## src/rtl/mem_pkg.sv

```systemverilog
// Shared memory-path constants and the store-buffer entry layout.
package mem_pkg;

    localparam int unsigned ADDR_W   = 14;
    localparam int unsigned DATA_W   = 32;
    localparam int unsigned PC_W     = 32;
    localparam int unsigned WORD_LSB = 2;

    typedef struct packed {
        logic [ADDR_W-1:0] addr;
        logic [DATA_W-1:0] data;
        logic [PC_W-1:0]   pc;
    } sb_entry_t;

endpackage

```

## src/rtl/store_buffer_if.sv

```systemverilog
// Store-path, forwarding and DM-write signals of the store buffer.
interface store_buffer_if #(
    parameter int unsigned DEPTH = 4
);
    import mem_pkg::*;

    localparam int unsigned CNT_W = $clog2(DEPTH) + 1;

    logic              st_valid;
    logic              st_ready;
    logic [ADDR_W-1:0] st_addr;
    logic [DATA_W-1:0] st_data;
    logic [PC_W-1:0]   st_pc;
    logic              drain_en;
    logic [ADDR_W-1:0] ld_addr;
    logic              ld_hit;
    logic [DATA_W-1:0] ld_data;
    logic              mem_write;
    logic [ADDR_W-1:0] mem_addr_byte;
    logic [DATA_W-1:0] mem_data;
    logic [PC_W-1:0]   mem_pc;
    logic [CNT_W-1:0]  count;
    logic              empty;
    logic              full;

    modport master (
        output st_valid, st_addr, st_data, st_pc, drain_en, ld_addr,
        input  st_ready, ld_hit, ld_data, mem_write, mem_addr_byte, mem_data, mem_pc,
               count, empty, full
    );

    modport slave (
        input  st_valid, st_addr, st_data, st_pc, drain_en, ld_addr,
        output st_ready, ld_hit, ld_data, mem_write, mem_addr_byte, mem_data, mem_pc,
               count, empty, full
    );

endinterface

```

## src/rtl/store_buffer_fwd.sv

```systemverilog
// Store-to-load forwarding: youngest valid entry whose word index matches the load.
module store_buffer_fwd
    import mem_pkg::*;
#(
    parameter int unsigned DEPTH = 4,
    localparam int unsigned PTR_W = $clog2(DEPTH),
    localparam int unsigned CNT_W = $clog2(DEPTH) + 1
) (
    input  sb_entry_t         i_entries [DEPTH],
    input  logic [PTR_W-1:0]  i_rd_ptr,
    input  logic [CNT_W-1:0]  i_count,
    input  logic [ADDR_W-1:0] i_ld_addr,
    output logic              o_hit,
    output logic [DATA_W-1:0] o_data
);

    logic [PTR_W-1:0] w_idx;

    // Walk oldest to youngest so the last match seen is the youngest.
    always_comb begin
        o_hit  = 1'b0;
        o_data = '0;
        w_idx  = '0;
        for (int unsigned i = 0; i < DEPTH; i++) begin
            w_idx = i_rd_ptr + PTR_W'(i);
            if ((CNT_W'(i) < i_count) &&
                (i_entries[w_idx].addr[ADDR_W-1:WORD_LSB] == i_ld_addr[ADDR_W-1:WORD_LSB])) begin
                o_hit  = 1'b1;
                o_data = i_entries[w_idx].data;
            end
        end
    end

endmodule

```

## src/rtl/store_buffer.sv

```systemverilog
// Word-store FIFO between the MEM-stage store path and DM; drains one entry per cycle.
module store_buffer
    import mem_pkg::*;
#(
    parameter int unsigned DEPTH = 4
) (
    input logic           clk,
    input logic           reset,
    store_buffer_if.slave sb
);

    localparam int unsigned PTR_W = $clog2(DEPTH);
    localparam int unsigned CNT_W = $clog2(DEPTH) + 1;

    sb_entry_t        r_mem [DEPTH];
    logic [PTR_W-1:0] r_rd_ptr;
    logic [PTR_W-1:0] r_wr_ptr;
    logic [CNT_W-1:0] r_count;

    logic      w_full;
    logic      w_empty;
    logic      w_push;
    logic      w_pop;
    sb_entry_t w_head;
    sb_entry_t w_new;

    assign w_full  = (r_count == CNT_W'(DEPTH));
    assign w_empty = (r_count == '0);
    assign w_push  = sb.st_valid && !w_full;
    assign w_pop   = !w_empty && sb.drain_en;
    assign w_head  = r_mem[r_rd_ptr];
    assign w_new   = '{addr: sb.st_addr, data: sb.st_data, pc: sb.st_pc};

    assign sb.st_ready     = !w_full;
    assign sb.mem_write    = w_pop;
    assign sb.mem_addr_byte = w_empty ? '0 : w_head.addr;
    assign sb.mem_data     = w_empty ? '0 : w_head.data;
    assign sb.mem_pc       = w_empty ? '0 : w_head.pc;
    assign sb.count        = r_count;
    assign sb.empty        = w_empty;
    assign sb.full         = w_full;

    // Entry contents need no reset: validity is defined purely by rd_ptr and count.
    always_ff @(posedge clk) begin
        if (w_push) begin
            r_mem[r_wr_ptr] <= w_new;
        end
    end

    always_ff @(posedge clk) begin
        if (reset) begin
            r_rd_ptr <= '0;
            r_wr_ptr <= '0;
            r_count  <= '0;
        end else begin
            if (w_push) r_wr_ptr <= r_wr_ptr + 1'b1;
            if (w_pop)  r_rd_ptr <= r_rd_ptr + 1'b1;
            r_count <= r_count + CNT_W'(w_push) - CNT_W'(w_pop);
        end
    end

    store_buffer_fwd #(
        .DEPTH (DEPTH)
    ) u_fwd (
        .i_entries (r_mem),
        .i_rd_ptr  (r_rd_ptr),
        .i_count   (r_count),
        .i_ld_addr (sb.ld_addr),
        .o_hit     (sb.ld_hit),
        .o_data    (sb.ld_data)
    );

endmodule

```

## src/flat_wrapper.sv

```systemverilog
// flat-port wrapper written by rule: the top's interface ports become plain ports
module store_buffer_flat import mem_pkg::*;
#(
    parameter int unsigned DEPTH = 4
)
  (clk, reset, sb_st_valid, sb_st_addr, sb_st_data, sb_st_pc, sb_drain_en, sb_ld_addr, sb_st_ready, sb_ld_hit, sb_ld_data, sb_mem_write, sb_mem_addr_byte, sb_mem_data, sb_mem_pc, sb_count, sb_empty, sb_full);
  store_buffer_if #(.DEPTH(DEPTH)) sb_i ();
  input logic clk;
  input logic reset;
  input wire logic [$bits(sb_i.st_valid)-1:0] sb_st_valid;
  input wire logic [$bits(sb_i.st_addr)-1:0] sb_st_addr;
  input wire logic [$bits(sb_i.st_data)-1:0] sb_st_data;
  input wire logic [$bits(sb_i.st_pc)-1:0] sb_st_pc;
  input wire logic [$bits(sb_i.drain_en)-1:0] sb_drain_en;
  input wire logic [$bits(sb_i.ld_addr)-1:0] sb_ld_addr;
  output wire logic [$bits(sb_i.st_ready)-1:0] sb_st_ready;
  output wire logic [$bits(sb_i.ld_hit)-1:0] sb_ld_hit;
  output wire logic [$bits(sb_i.ld_data)-1:0] sb_ld_data;
  output wire logic [$bits(sb_i.mem_write)-1:0] sb_mem_write;
  output wire logic [$bits(sb_i.mem_addr_byte)-1:0] sb_mem_addr_byte;
  output wire logic [$bits(sb_i.mem_data)-1:0] sb_mem_data;
  output wire logic [$bits(sb_i.mem_pc)-1:0] sb_mem_pc;
  output wire logic [$bits(sb_i.count)-1:0] sb_count;
  output wire logic [$bits(sb_i.empty)-1:0] sb_empty;
  output wire logic [$bits(sb_i.full)-1:0] sb_full;
  assign sb_i.st_valid = sb_st_valid;
  assign sb_i.st_addr = sb_st_addr;
  assign sb_i.st_data = sb_st_data;
  assign sb_i.st_pc = sb_st_pc;
  assign sb_i.drain_en = sb_drain_en;
  assign sb_i.ld_addr = sb_ld_addr;
  assign sb_st_ready = sb_i.st_ready;
  assign sb_ld_hit = sb_i.ld_hit;
  assign sb_ld_data = sb_i.ld_data;
  assign sb_mem_write = sb_i.mem_write;
  assign sb_mem_addr_byte = sb_i.mem_addr_byte;
  assign sb_mem_data = sb_i.mem_data;
  assign sb_mem_pc = sb_i.mem_pc;
  assign sb_count = sb_i.count;
  assign sb_empty = sb_i.empty;
  assign sb_full = sb_i.full;
  store_buffer #(.DEPTH(DEPTH)) u_core (.clk(clk), .reset(reset), .sb(sb_i));
endmodule
```

## config.mk

```make
export PLATFORM = asap7
export DESIGN_NAME = store_buffer_flat
export DESIGN_NICKNAME = d
export VERILOG_FILES = /design/src/rtl/mem_pkg.sv /design/src/rtl/store_buffer_if.sv /design/src/rtl/store_buffer_fwd.sv /design/src/rtl/store_buffer.sv /design/src/flat_wrapper.sv
export SDC_FILE = /design/constraint.sdc
export NUM_CORES = 1
export LEC_CHECK = 0
export BUFFER_PORTS_ARGS = -buffer_cell BUFx2_ASAP7_75t_R
export CORE_UTILIZATION = 35
export CORNER = BC
export DETAILED_ROUTE_END_ITERATION = 12
export GPL_TIMING_DRIVEN = 0
export PLACE_DENSITY = 0.52
export SYNTH_ARGS = -nofsm -noshare
export SYNTH_HDL_FRONTEND = slang
export SYNTH_SLANG_ARGS = --single-unit
```

## constraint.sdc

```tcl
# times in ps, capacitances in fF
create_clock -name clk -period 700 [get_ports clk]
set_input_delay 0 -clock clk [delete_from_list [all_inputs] [get_ports clk]]
set_output_delay 0 -clock clk [all_outputs]
set_load 1 [all_outputs]
```

### After elaboration in Yosys (flattened, before gate mapping)

Index checks and enable logic that the tools add are counted.

* bitwise gates (word level): 5
* add/sub/neg operators: 6
* reductions and logical operators: 10
* magnitude comparators: 10
* multiplexer cells: 26
* equality and inequality tests: 5

Operators with widths (number)
* $mux 78: 9
* $bmux 78 s2: 4
* $bwmux 312: 1
* $mux 32: 6
* $demux 78 s2: 1
* $eq 12x12->1: 4
* $ge 3x3->1 const B: 5
* $not 2->3: 5
* $mux 14: 1
* $logic_and 1x1->1: 7
* $lt 1x3->1 const A: 2
* $lt 2x3->1 const A: 2
* $add 2x1->2 const B: 2
* $add 2x2->2 const B: 2
* $mux 1: 4
* $add 3x1->3: 1
* $eq 3x3->1 const B: 1
* $logic_not 3->1: 1
* $lt 3x1->1 const B: 1
* $sub 3x1->3: 1
* $logic_not 1->1: 2

* register bits after elaboration: 319
* word-level logic and storage cells: 77

### Longest topological paths before layout

Gate-level depths: netlist (run 1).

* depth in word-level cells: 10
* depth in mapped cells: 14

### Hierarchy

Synthesis (run 1) repeated with hierarchy kept, for this count alone.

* cell total of the unflattened synthesis: 3103
* area total of the unflattened synthesis: 346.610 sq um

Modules (own cells, without submodules)
* store_buffer: times used 1, cells each 1841, seq. area each 93.020 sq um, area each 221.572 sq um
* store_buffer_fwd: times used 1, cells each 1262, seq. area each 0.000 sq um, area each 125.038 sq um

### Worst setup path after synthesis (run 1)

Ideal clock, no wire load.

* kind: register to output
* from: register u_core.r_rd_ptr[0]
* to: output port sb_ld_data[16]
* cell stages (with the launch flop): 13
* path slack: 417.6 ps
* arrival: 282.4 ps
* required time: 700.0 ps
* cells stage by stage: DFFHQNx1 -> BUFx12f -> BUFx12f -> BUFx6f -> BUFx6f -> OA211x2 -> AOI21x1 -> XNOR2x2 -> OR4x2 -> BUFx4f -> OR3x1 -> OA211x2 -> OAI22x1

* cells in the longest elaborated chain, start to end: 10
* elaborated cells between the ends (all ways): 31

Ends and longest elaborated chain
* from (decl): RTL line store_buffer.sv:16 `logic [PTR_W-1:0] r_rd_ptr;`
* from (signal assigned): RTL line store_buffer.sv:57 `if (w_pop) r_rd_ptr <= r_rd_ptr + 1'b1;`
* $add 2x1->2 / $not 2->3 (equally long branches): RTL line store_buffer_fwd.sv:25, store_buffer_fwd.sv:27, store_buffer_fwd.sv:29
* $not 2->3 (not written as such) / $bmux 78 s2 (equally long branches): RTL line store_buffer_fwd.sv:27, store_buffer_fwd.sv:29
* $bmux 78 s2 / $mux 78 (equally long branches): RTL line store_buffer_fwd.sv:27, store_buffer_fwd.sv:29
* $mux 78 (not written as such): RTL line store_buffer_fwd.sv:29 `o_data = i_entries[w_idx].data;`
* $mux 78 (not written as such) / $eq 12x12->1 (equally long branches): RTL line store_buffer_fwd.sv:29, store_buffer_fwd.sv:27
* $eq 12x12->1 / $logic_and 1x1->1 (equally long branches): RTL line store_buffer_fwd.sv:27, store_buffer_fwd.sv:26
* $logic_and 1x1->1 / $mux 32 (equally long branches): RTL line store_buffer_fwd.sv:26 `if ((CNT_W'(i) < i_count) &&`
* $mux 32 (2 in a row): RTL line store_buffer_fwd.sv:26
* $mux 32 (*): RTL line store_buffer_fwd.sv:26
* to (decl): RTL line flat_wrapper.sv:18 `output wire logic [$bits(sb_i.ld_data)-1:0] sb_ld_data;`

Every way passes the cells marked *; elsewhere a longest branch is shown, timed or not. The select of a mux whose other input is x is not followed.

### Worst setup path after layout (run 1)

* from: register u_core.r_rd_ptr[1]
* to: output port sb_ld_data[6]

The elaborated chain is that of the path after synthesis.

==> flow_summary.toml, run 1 <==
[critical_path]
cp_max_fo = 10
crit_top_cell = "BUFx2"
slowest_stage = "DFFHQNx1"
path_buf_inv = 10
cpPeakStageDelay_ps = 38
crit_chain = "BUFx6f -> BUFx3 -> BUFx3 -> BUFx4f -> BUFx3 -> BUFx2 -> BUFx2 -> BUFx2 -> BUFx2 -> AO21x1 -> AO22x2 -> BUFx2"
crit_path_end_kind = "primary output"
critPathKind = "reg2out"
start_kind = "flop"
cp_top_family = "buffers and inverters"
arrival_ps = 425
required_ps = 700

[sta]
setup_tns_ps = 0
tightestPinTransition_ps = 79.5
fin_hold_ws_ps = 3.74
rsz0062_at_grt = "no"
finalSetupViolations = 0
period_needed_ps = 425
max_freq_ghz = 2.36
hold_viol_final = 0
slew_violations = 0
maxSlewHeadroom_pct = 75.1
finalCritPeriodShare_pct = 60.7
fin_worst_skew_ps = 4.42

[clocking]
clkTransAtPathRegs_ps = 18
cts_buffers = 20
h-tree-depth = 1
ctsLongestPathBuffers = 3
cts-resized-gates = 0
hold_buffers = 499
cts_tree = "built"
post-cts-setup-buffer-count = 0
clockRootBuffer = "BUFx8"
clock_sinks = 319
clkLatencyLatePin_ps = 69

[detailed_routing]
drt_iter0_markers = 563
wl_m2_mm = 4.17
routed_wl_mm = 10.5
drcViolationCount = 0
dr_wl_m3_mm = 4.92
ant_nets = 0
wl_m4_um = 997
dr.pass1.iters = 6
num_vias = 27200
via_per_inst = 7.60
wl_per_cell_um = 2.93

[synthesis]
syn_area_sq_um = 305
ys_ff_latch = 319
yosysSeqAreaShare_pct = 30.5
synthArstFlopShare_pct = 0
synth_fp_nets = 2665
synth_ff_type = "DFFHQNx1"
synth_warnings = 1
syn_area_per_cell_sq_um = 0.119
synth_cell_type_count = 47
netlist_instances = 2568

[die]
rows = 109
io_pins = 214
die_h_um = 31.5
core_area_sq_um = 868
dieWidth_um = 31.5
start_util_pct = 35.2
die-area_sq_um = 995

[cells_and_area]
final_layout_size_suffix_gt1_share_pct = 48.0
finalNetCount = 3391
nFillCells = 4569
antenna_cells = 0
layout_commonest_cell = "BUFx2"
final_cell_mix = "BUFx2, AO21x1, NOR2x1"
syn_to_final_growth_pct = 22.6

[power]
power_density_nw_per_um2 = 15200
ir_drop_mv = 4.81
leakage_nw = 244

[global_route]
grt_pass1_vias = 24800
grt_max_degree = 25
track_usage_pct = 12.2
overflow = 0
grt_pass1_wl_mm = 15.0

[job]
max-cap-violations = 0

[placed_design]
portBuffers = 205
place.gp.congestion = 0.644
place_hpwl_mm = 7.68

[hold_path]
min_path_type = "in2reg"

[run_status]
status = "completed"
## cell families after synthesis
group	share of synthesized area (%)
AOI/OAI and AO/OA	33.2
adders and majority gates	0.0668
xor gates and xnor gates	3.14
and+or+nand+nor	23.8
buffers and inverters	9.29
DFF	30.5
## power breakdown
part	internal, mW	switching (mW)
combinational	1.79	1.61
sequential	1.34	0.337
clock	0.346	0.279
## routing by layer
layer | GRT usage (%) | vias to the layer above | part of all wire (%)
M1 | - | 10200 | -
M2 | 29.0 | 14900 | 40
M3 | 24.7 | 1823 | 47
M4 | 2.97 | 276 | 9.5
M5 | 2.78 | 0 | 3.7
M6 | 0 | 0 | 0
M7 | 0 | - | 0
## sequential cells by signal (all words and copies together), names as in the netlist
register / cells
u_core.r_wr_ptr: 2
u_core.r_rd_ptr: 2
u_core.r_mem: 312
u_core.sb.count: 3
## synth_stat cells, types with 4 or more instances
cell        n  area, sq um
NOR2x1    330         28.9
NAND3x1     4        0.642
OA21x2    142         14.5
AOI22x1     6        0.875
OAI21x1    28         3.27
XOR2x2      7         1.12
BUFx6f     13         1.90
OAI22x1    18         2.62
AO211x2    21         4.90
BUFx3      13         1.14
DFFHQNx1  319         93.0
AO21x1    439         38.4
BUFx2     182         13.3
OR4x1      20         2.04
OR2x2      24         2.10
XNOR2x2    44         7.06
AO22x1      7        0.919
AOI21x1    52         6.07
AND2x2    145         12.7
XNOR2x1     8         1.40
AND3x1     26         2.27
AND4x1     20         2.04
AOI211x1   12         2.10
OA211x2   213         24.8
OR3x1      31         2.71
BUFx4f      6        0.700
BUFx12f    11         2.89
INVx1     188         8.22
AO22x2     11         1.60
NAND2x1   201         17.6
## through the flow
stage / total power [mW] / setup WS [ps] / util, % / instances / instance area [sq um]
2_1_floorplan: 4.34 / 418 / - / 2568 / 305
3_3_place_gp: 4.90 / 353 / 37.8 / 3046 / 328
3_5_place_dp: 4.92 / 354 / 37.8 / 3046 / 328
4_1_cts: 5.68 / 278 / 43.1 / 3580 / 374
5_1_grt: 5.87 / 264 / 43.1 / 3580 / 374
6_report: 5.70 / 275 / 43.1 / 3580 / 374
## layout make-up
cell class	count	area [sq um]	area share, %
Multi-Input combinational cell	1833	184	49.2
Sequential cell	319	93.0	24.8
Inverter	190	8.38	2.24
Tap cell	273	7.96	2.13
Buffer	226	20.0	5.34
Clock buffer	29	8.34	2.23
Clock inverter	6	1.31	0.351
Timing Repair Buffer	704	51.3	13.7
## worst min-delay path, delay by kind of cell
kind / cells / cell delay [ps]
AOI/OAI and AO/OA: 1 / 16
buffers and inverters: 6 / 72
## path summary, 6_finish.rpt
check	slack, ps	cells past startpoint	to	startpoint
worst max-delay path	275	12	sb_ld_data[6]	u_core.r_rd_ptr[1]$_SDFFE_PP0P_
worst min-delay path	4	7	u_core.r_mem[204]$_DFFE_PP_	sb_st_data[16]
worst max register to register	369	11	u_core.r_rd_ptr[1]$_SDFFE_PP0P_	u_core.r_rd_ptr[1]$_SDFFE_PP0P_
worst min register to register	46	2	u_core.r_mem[84]$_DFFE_PP_	u_core.r_mem[84]$_DFFE_PP_
Note: power is estimated with default switching activity, not from simulation.
==> run 2, diff against run 1 <==
--- a/config.mk
+++ b/config.mk
@@ -10,7 +10,7 @@
 export CORNER = BC
 export DETAILED_ROUTE_END_ITERATION = 12
 export GPL_TIMING_DRIVEN = 0
-export PLACE_DENSITY = 0.52
+export PLACE_DENSITY = 0.54
 export SYNTH_ARGS = -nofsm -noshare
 export SYNTH_HDL_FRONTEND = slang
 export SYNTH_SLANG_ARGS = --single-unit
==> constraint.sdc (replaced) <==
# times in ps, capacitances in fF
create_clock -name clk -period 390 [get_ports clk]
set_input_delay 0 -clock clk [delete_from_list [all_inputs] [get_ports clk]]
set_output_delay 0 -clock clk [all_outputs]
set_load 1 [all_outputs]
==> run 2 against run 1 <==
Worst setup slack worse by 280 ps; cell count up 2.4%; sequential power up 80%; the flow now finishes with violations (setup timing).
==> flow_summary.toml, run 2 (synthesis gave the netlist of run 1 again) <==
[run_status]
status = "complete, but fails checks"
violations = "setup timing"

[clocking]
h-tree-depth = 1
ctsLongestPathBuffers = 3
clockRootBuffer = "BUFx8"
cts_buffers = 20
clkTransAtPathRegs_ps = 20
clkLatencyLatePin_ps = 76
clock_sinks = 319
cts_tree = "built"

[critical_path]
slowest_stage = "DFFHQNx1"
path_buf_inv = 7
crit_chain = "BUFx12 -> INVx6 -> BUFx12f -> BUFx12f -> AOI211x1 -> OR3x1 -> AO22x1 -> OR5x1 -> BUFx6f -> BUFx6f -> OR3x1 -> OA211x2 -> OAI22x1 -> BUFx3"
cp_max_fo = 7
crit_path_end_kind = "primary output"
cp_top_family = "buffers and inverters"
cpPeakStageDelay_ps = 38
critPathKind = "reg2out"
start_kind = "flop"
required_ps = 390
arrival_ps = 397

[power]
clockPowerShare_pct = 10.1
power_density_nw_per_um2 = 26900
p_seq_share_pct = 29.0
combPwrFrac_pct = 60.9
finalPower_mw = 10.3
ir_drop_mv = 7.16
leakage_nw = 257
sw_frac_of_total_pct = 39.1
p_switching_mw = 4.04
p_int_mw = 6.29

[die]
die_h_um = 31.5
io_pins = 214
rows = 109
die-area_sq_um = 995
start_util_pct = 35.2
dieWidth_um = 31.5
core_area_sq_um = 868

[detailed_routing]
routed_wl_mm = 10.6
drcViolationCount = 0
dr.pass1.iters = 4
ant_nets = 0
drt_iter0_markers = 566
via_per_inst = 7.58
wl_per_cell_um = 2.90
num_vias = 27800

[sta]
finalSetupViolations = 28
rsz0062_at_grt = "yes"
period_needed_ps = 397
worst_slack_ps = -6.83
maxSlewHeadroom_pct = 80.5
finalCritPeriodShare_pct = 102
max_freq_ghz = 2.52
slew_violations = 0
hold_viol_final = 0
fin_worst_skew_ps = 10.8
tightestPinTransition_ps = 62.2

[hold_path]
min_path_type = "in2reg"

[cells_and_area]
antenna_cells = 0
final_layout_size_suffix_gt1_share_pct = 49.9
final_cell_mix = "BUFx2, AO21x1, NOR2x1"
fin_util_pct = 44.3
syn_to_final_growth_pct = 25.7
design_area_sq_um = 384
nFillCells = 4550
largest_reg_flops = 312
finalNetCount = 3475
layout_commonest_cell = "BUFx2"
top_register = "u_core.r_mem"

[placed_design]
portBuffers = 205
place_hpwl_mm = 7.57
place_area_sq_um = 328
pre_cts_ws_ps = 46.8
place.gp.congestion = 0.637

[job]
max-cap-violations = 0

[global_route]
grt_pass1_vias = 25300
overflow = 0
grt_max_degree = 25
grt_pass1_wl_mm = 15.2
track_usage_pct = 12.4
[run 2: cell types whose count changed in the layout (fill, tap and decap cells not counted), moves of 3 or more]
cell	delta
AND4x2	+4
AND4x1	-4
AO21x1	-7
BUFx12f	+3
BUFx2	-33
BUFx4f	+12
INVx6	+4
AO22x2	+3
AO22x1	-3
AO21x2	+7
BUFx3	+84
BUFx6f	+20
[run 2: what timing repair did]
item,4_1_cts,5_1_grt
pin swaps,40,25
cloned,4,3
setup endpoints to repair,68,64
hold buffers,538,0
hold endpoints to repair,319,0
gates resized for setup,97,46
setup buffers,30,10
[run 2: final cells by class]
cell class	instances	area (sq um)	area share [%]
clock inverters	8	1.27	0.330
multi-input cells	1833	185	48.1
well taps	273	7.96	2.07
inverters	190	8.40	2.19
repair buffers	790	59.7	15.5
flip-flops and latches	319	93.0	24.2
plain buffers	224	21.6	5.62
clock buffers	28	7.22	1.88
[run 2: path summary, 6_finish.rpt]
| check | start | to | slack [ps] | cells after the start |
|---|---|---|---|---|
| worst max-delay path | u_core.r_rd_ptr[0]$_SDFFE_PP0P_ | sb_ld_data[13] | -7 | 14 |
| worst min-delay path | sb_st_addr[5] | u_core.r_mem[303]$_DFFE_PP_ | 0.2 | 7 |
| worst max register to register | u_core.sb.count[1]$_SDFF_PP0_ | u_core.r_mem[84]$_DFFE_PP_ | 84 | 12 |
| worst min register to register | u_core.r_mem[123]$_DFFE_PP_ | u_core.r_mem[123]$_DFFE_PP_ | 48 | 2 |
[run 2: layer usage]
layer | GRT usage, % | vias to the layer above | routed length [um]
M7 | 0 | - | 1
M6 | 0 | 2 | 0
M5 | 2.59 | 2 | 363
M4 | 2.90 | 245 | 1030
M3 | 25.7 | 1941 | 5120
M2 | 28.7 | 15200 | 4110
M1 | - | 10300 | -
[run 2: power groups by stage]
| stage | Sequential, mW | Combinational (mW) | Clock (mW) |
|---|---|---|---|
| 2_1_floorplan | 2.96 | 4.83 | 0 |
| 3_3_place_gp | 3.03 | 5.75 | 0 |
| 3_5_place_dp | 3.03 | 5.79 | 0 |
| 4_1_cts | 3.00 | 6.19 | 1.05 |
| 5_1_grt | 3.03 | 6.52 | 1.08 |
| 6_report | 3.00 | 6.29 | 1.04 |
[run 2: worst reg2reg max path, delay by kind of cell, from the launching register on]
family,cells,stage delay (ps)
simple gates,4,73
compound gates,1,26
flops,1,46
buf+inv,7,151
[run 2: per-stage QoR]
stage / TNS [ps] / hold WS (ps) / std cells
2_1_floorplan: 0 / -5.27 / 2568
3_3_place_gp: 0 / 10.5 / 3046
3_5_place_dp: 0 / 10.6 / 3046
4_1_cts: -173 / 0.134 / 3653
5_1_grt: -441 / 0.577 / 3665
6_report: -127 / 0.150 / 3665
==> run 3, diff against run 2 <==
--- a/config.mk
+++ b/config.mk
@@ -8,6 +8,7 @@
 export BUFFER_PORTS_ARGS = -buffer_cell BUFx2_ASAP7_75t_R
 export CORE_UTILIZATION = 35
 export CORNER = BC
+export CTS_BUF_LIST = BUFx16f_ASAP7_75t_R
 export DETAILED_ROUTE_END_ITERATION = 12
 export GPL_TIMING_DRIVEN = 0
 export PLACE_DENSITY = 0.54
==> run 3 against run 2 <==
The flow now finishes without violations; non-clock buffer count shrank 86; worst setup slack better by 9.2 ps; global-route usage shrank 0.13 points; flip-flop and latch count did not move; first-iteration DRC count fell by 0.71%; critical endpoint is now sb_ld_data[29]; largest cell class unchanged; highest routed layer is now M6.
==> flow_summary.toml, run 3 (synthesis gave the netlist of run 1 again) <==
[critical_path]
required_ps = 390
rr_worst_depth = 11
crit_path_end_kind = "primary output"
start_kind = "flop"
r2r_slack_ps = 87
critPathKind = "reg2out"
critPathLaunch = "u_core.r_rd_ptr[0]$_SDFFE_PP0P_"
cp_max_fo = 10
arrival_ps = 388
r2r-end = "u_core.r_rd_ptr[1]$_SDFFE_PP0P_"
worstReg2RegStart = "u_core.r_rd_ptr[1]$_SDFFE_PP0P_"

[cells_and_area]
finalNetCount = 3389
largest_reg_flops = 312
antenna_cells = 0
final_cells = 3579
final_layout_size_suffix_gt1_share_pct = 48.3
layout_commonest_cell = "BUFx2"
final_cell_mix = "BUFx2, AO21x1, NOR2x1"
top_register = "u_core.r_mem"
syn_to_final_growth_pct = 23.1

[placed_design]
portBuffers = 205
dp.cells = 3046
pre_cts_ws_ps = 46.8
place.gp.congestion = 0.637
place_hpwl_mm = 7.57

[power]
finalPower_mw = 10.2
leakage_nw = 249
power_density_nw_per_um2 = 27200
ir_drop_mv = 7.46

[sta]
hold_viol_final = 0
fin_worst_skew_ps = 7.94
period_needed_ps = 388
worst_slack_ps = 2.33
rsz0062_at_grt = "yes"
max_freq_ghz = 2.58
finalSetupViolations = 0
slew_violations = 0
tightestPinTransition_ps = 64.0
maxSlewHeadroom_pct = 80.0
setup_tns_ps = 0
finalCritPeriodShare_pct = 99.4

[global_route]
grt_pass1_vias = 24700
grt_pass1_wl_mm = 15.0
overflow = 0
track_usage_pct = 12.2
grt_max_degree = 25

[hold_path]
min_from = "sb_st_data[30]"
hold_path_depth = 6
min_path_type = "in2reg"
worstHoldEndpoint = "u_core.r_mem[62]$_DFFE_PP_"

[die]
die-area_sq_um = 995
dieWidth_um = 31.5
core_area_sq_um = 868
start_util_pct = 35.2
die_h_um = 31.5
io_pins = 214
rows = 109

[detailed_routing]
ant_nets = 0
dr_wl_m3_mm = 5.12
dr.pass1.iters = 5
routed_wl_mm = 10.5
wl_m4_um = 947
wl_per_cell_um = 2.94
wl_m2_mm = 4.13
drt_iter0_markers = 562
drcViolationCount = 0
via_per_inst = 7.67
num_vias = 27400

[clocking]
cts_tree = "built"
ctsLongestPathBuffers = 3
cts_buffers = 20
clkTransAtPathRegs_ps = 15
h-tree-depth = 1
clock_sinks = 319
clockRootBuffer = "BUFx16f"
clkLatencyLatePin_ps = 63

[job]
max-cap-violations = 0

[run_status]
status = "completed"
-- run 3: changes by cell type in the layout (fill, tap and decap cells not counted), sizes merged --
cell  before  now
INV      197  204
BUF     1042  949
-- run 3: timing repair --
| item | in CTS | in global routing |
|---|---|---|
| cloned | 1 | 2 |
| endpoints found under the setup margin | 68 | 66 |
| setup buffers | 7 | 21 |
| resized for setup | 44 | 38 |
| pin swaps | 7 | 2 |
| hold buffers | 466 | 0 |
| hold endpoints to repair | 319 | 0 |
-- run 3: how the worst max path moves through the flow --
stage | slack (ps) | end | cells past startpoint
finish | 2 | sb_ld_data[29] | 13
global route | -6 | sb_ld_data[29] | 13
CTS | -1 | sb_ld_data[28] | 14
detailed placement | 47 | sb_ld_data[31] | 12
global placement | 48 | sb_ld_data[31] | 12
floorplan | 108 | sb_ld_data[17] | 12
-- run 3: layout make-up --
type / count / area [sq um]
buffer: 226 / 21.4
clock buffer: 21 / 6.74
clock inverter: 15 / 1.63
fill: 4527 / 492
inverter: 190 / 8.38
multi-input combinational: 1833 / 185
sequential: 319 / 93.0
tap: 273 / 7.96
timing repair buffer: 702 / 52.1
-- run 3: power by group --
group / switching (mW) / internal, mW
Clock: 0.509 / 0.519
Sequential: 0.598 / 2.40
Combinational: 2.91 / 3.30
-- run 3: through the flow --
stage	hold slack, ps	utilization (%)	instance area (sq um)
after floorplan	-5.27	-	305
after global placement	10.5	37.8	328
after detailed placement	10.6	37.8	328
after CTS	0.0986	43.0	373
after global routing	2.86	43.3	376
final	5.32	43.3	376
-- run 3: worst max-delay path, cell delays in order (launching register included) --
cell      delay [ps]
DFFHQNx1          38
BUFx12            24
BUFx12f           16
BUFx6f            17
BUFx12f           16
OA211x2           24
OA21x2            20
OR2x2             16
OR5x1             28
OR4x2             44
BUFx6f            21
OA21x2            14
AO22x2            20
BUFx2             15
-- run 3: routing by layer --
| layer | share of wire [%] | global-route usage, % | up-vias |
|---|---|---|---|
| M7 | 0 | 0 | - |
| M6 | 0.057 | 0 | 0 |
| M5 | 3.2 | 2.31 | 4 |
| M4 | 9.0 | 2.47 | 250 |
| M3 | 49 | 25.7 | 1794 |
| M2 | 39 | 28.8 | 15200 |
| M1 | - | - | 10200 |
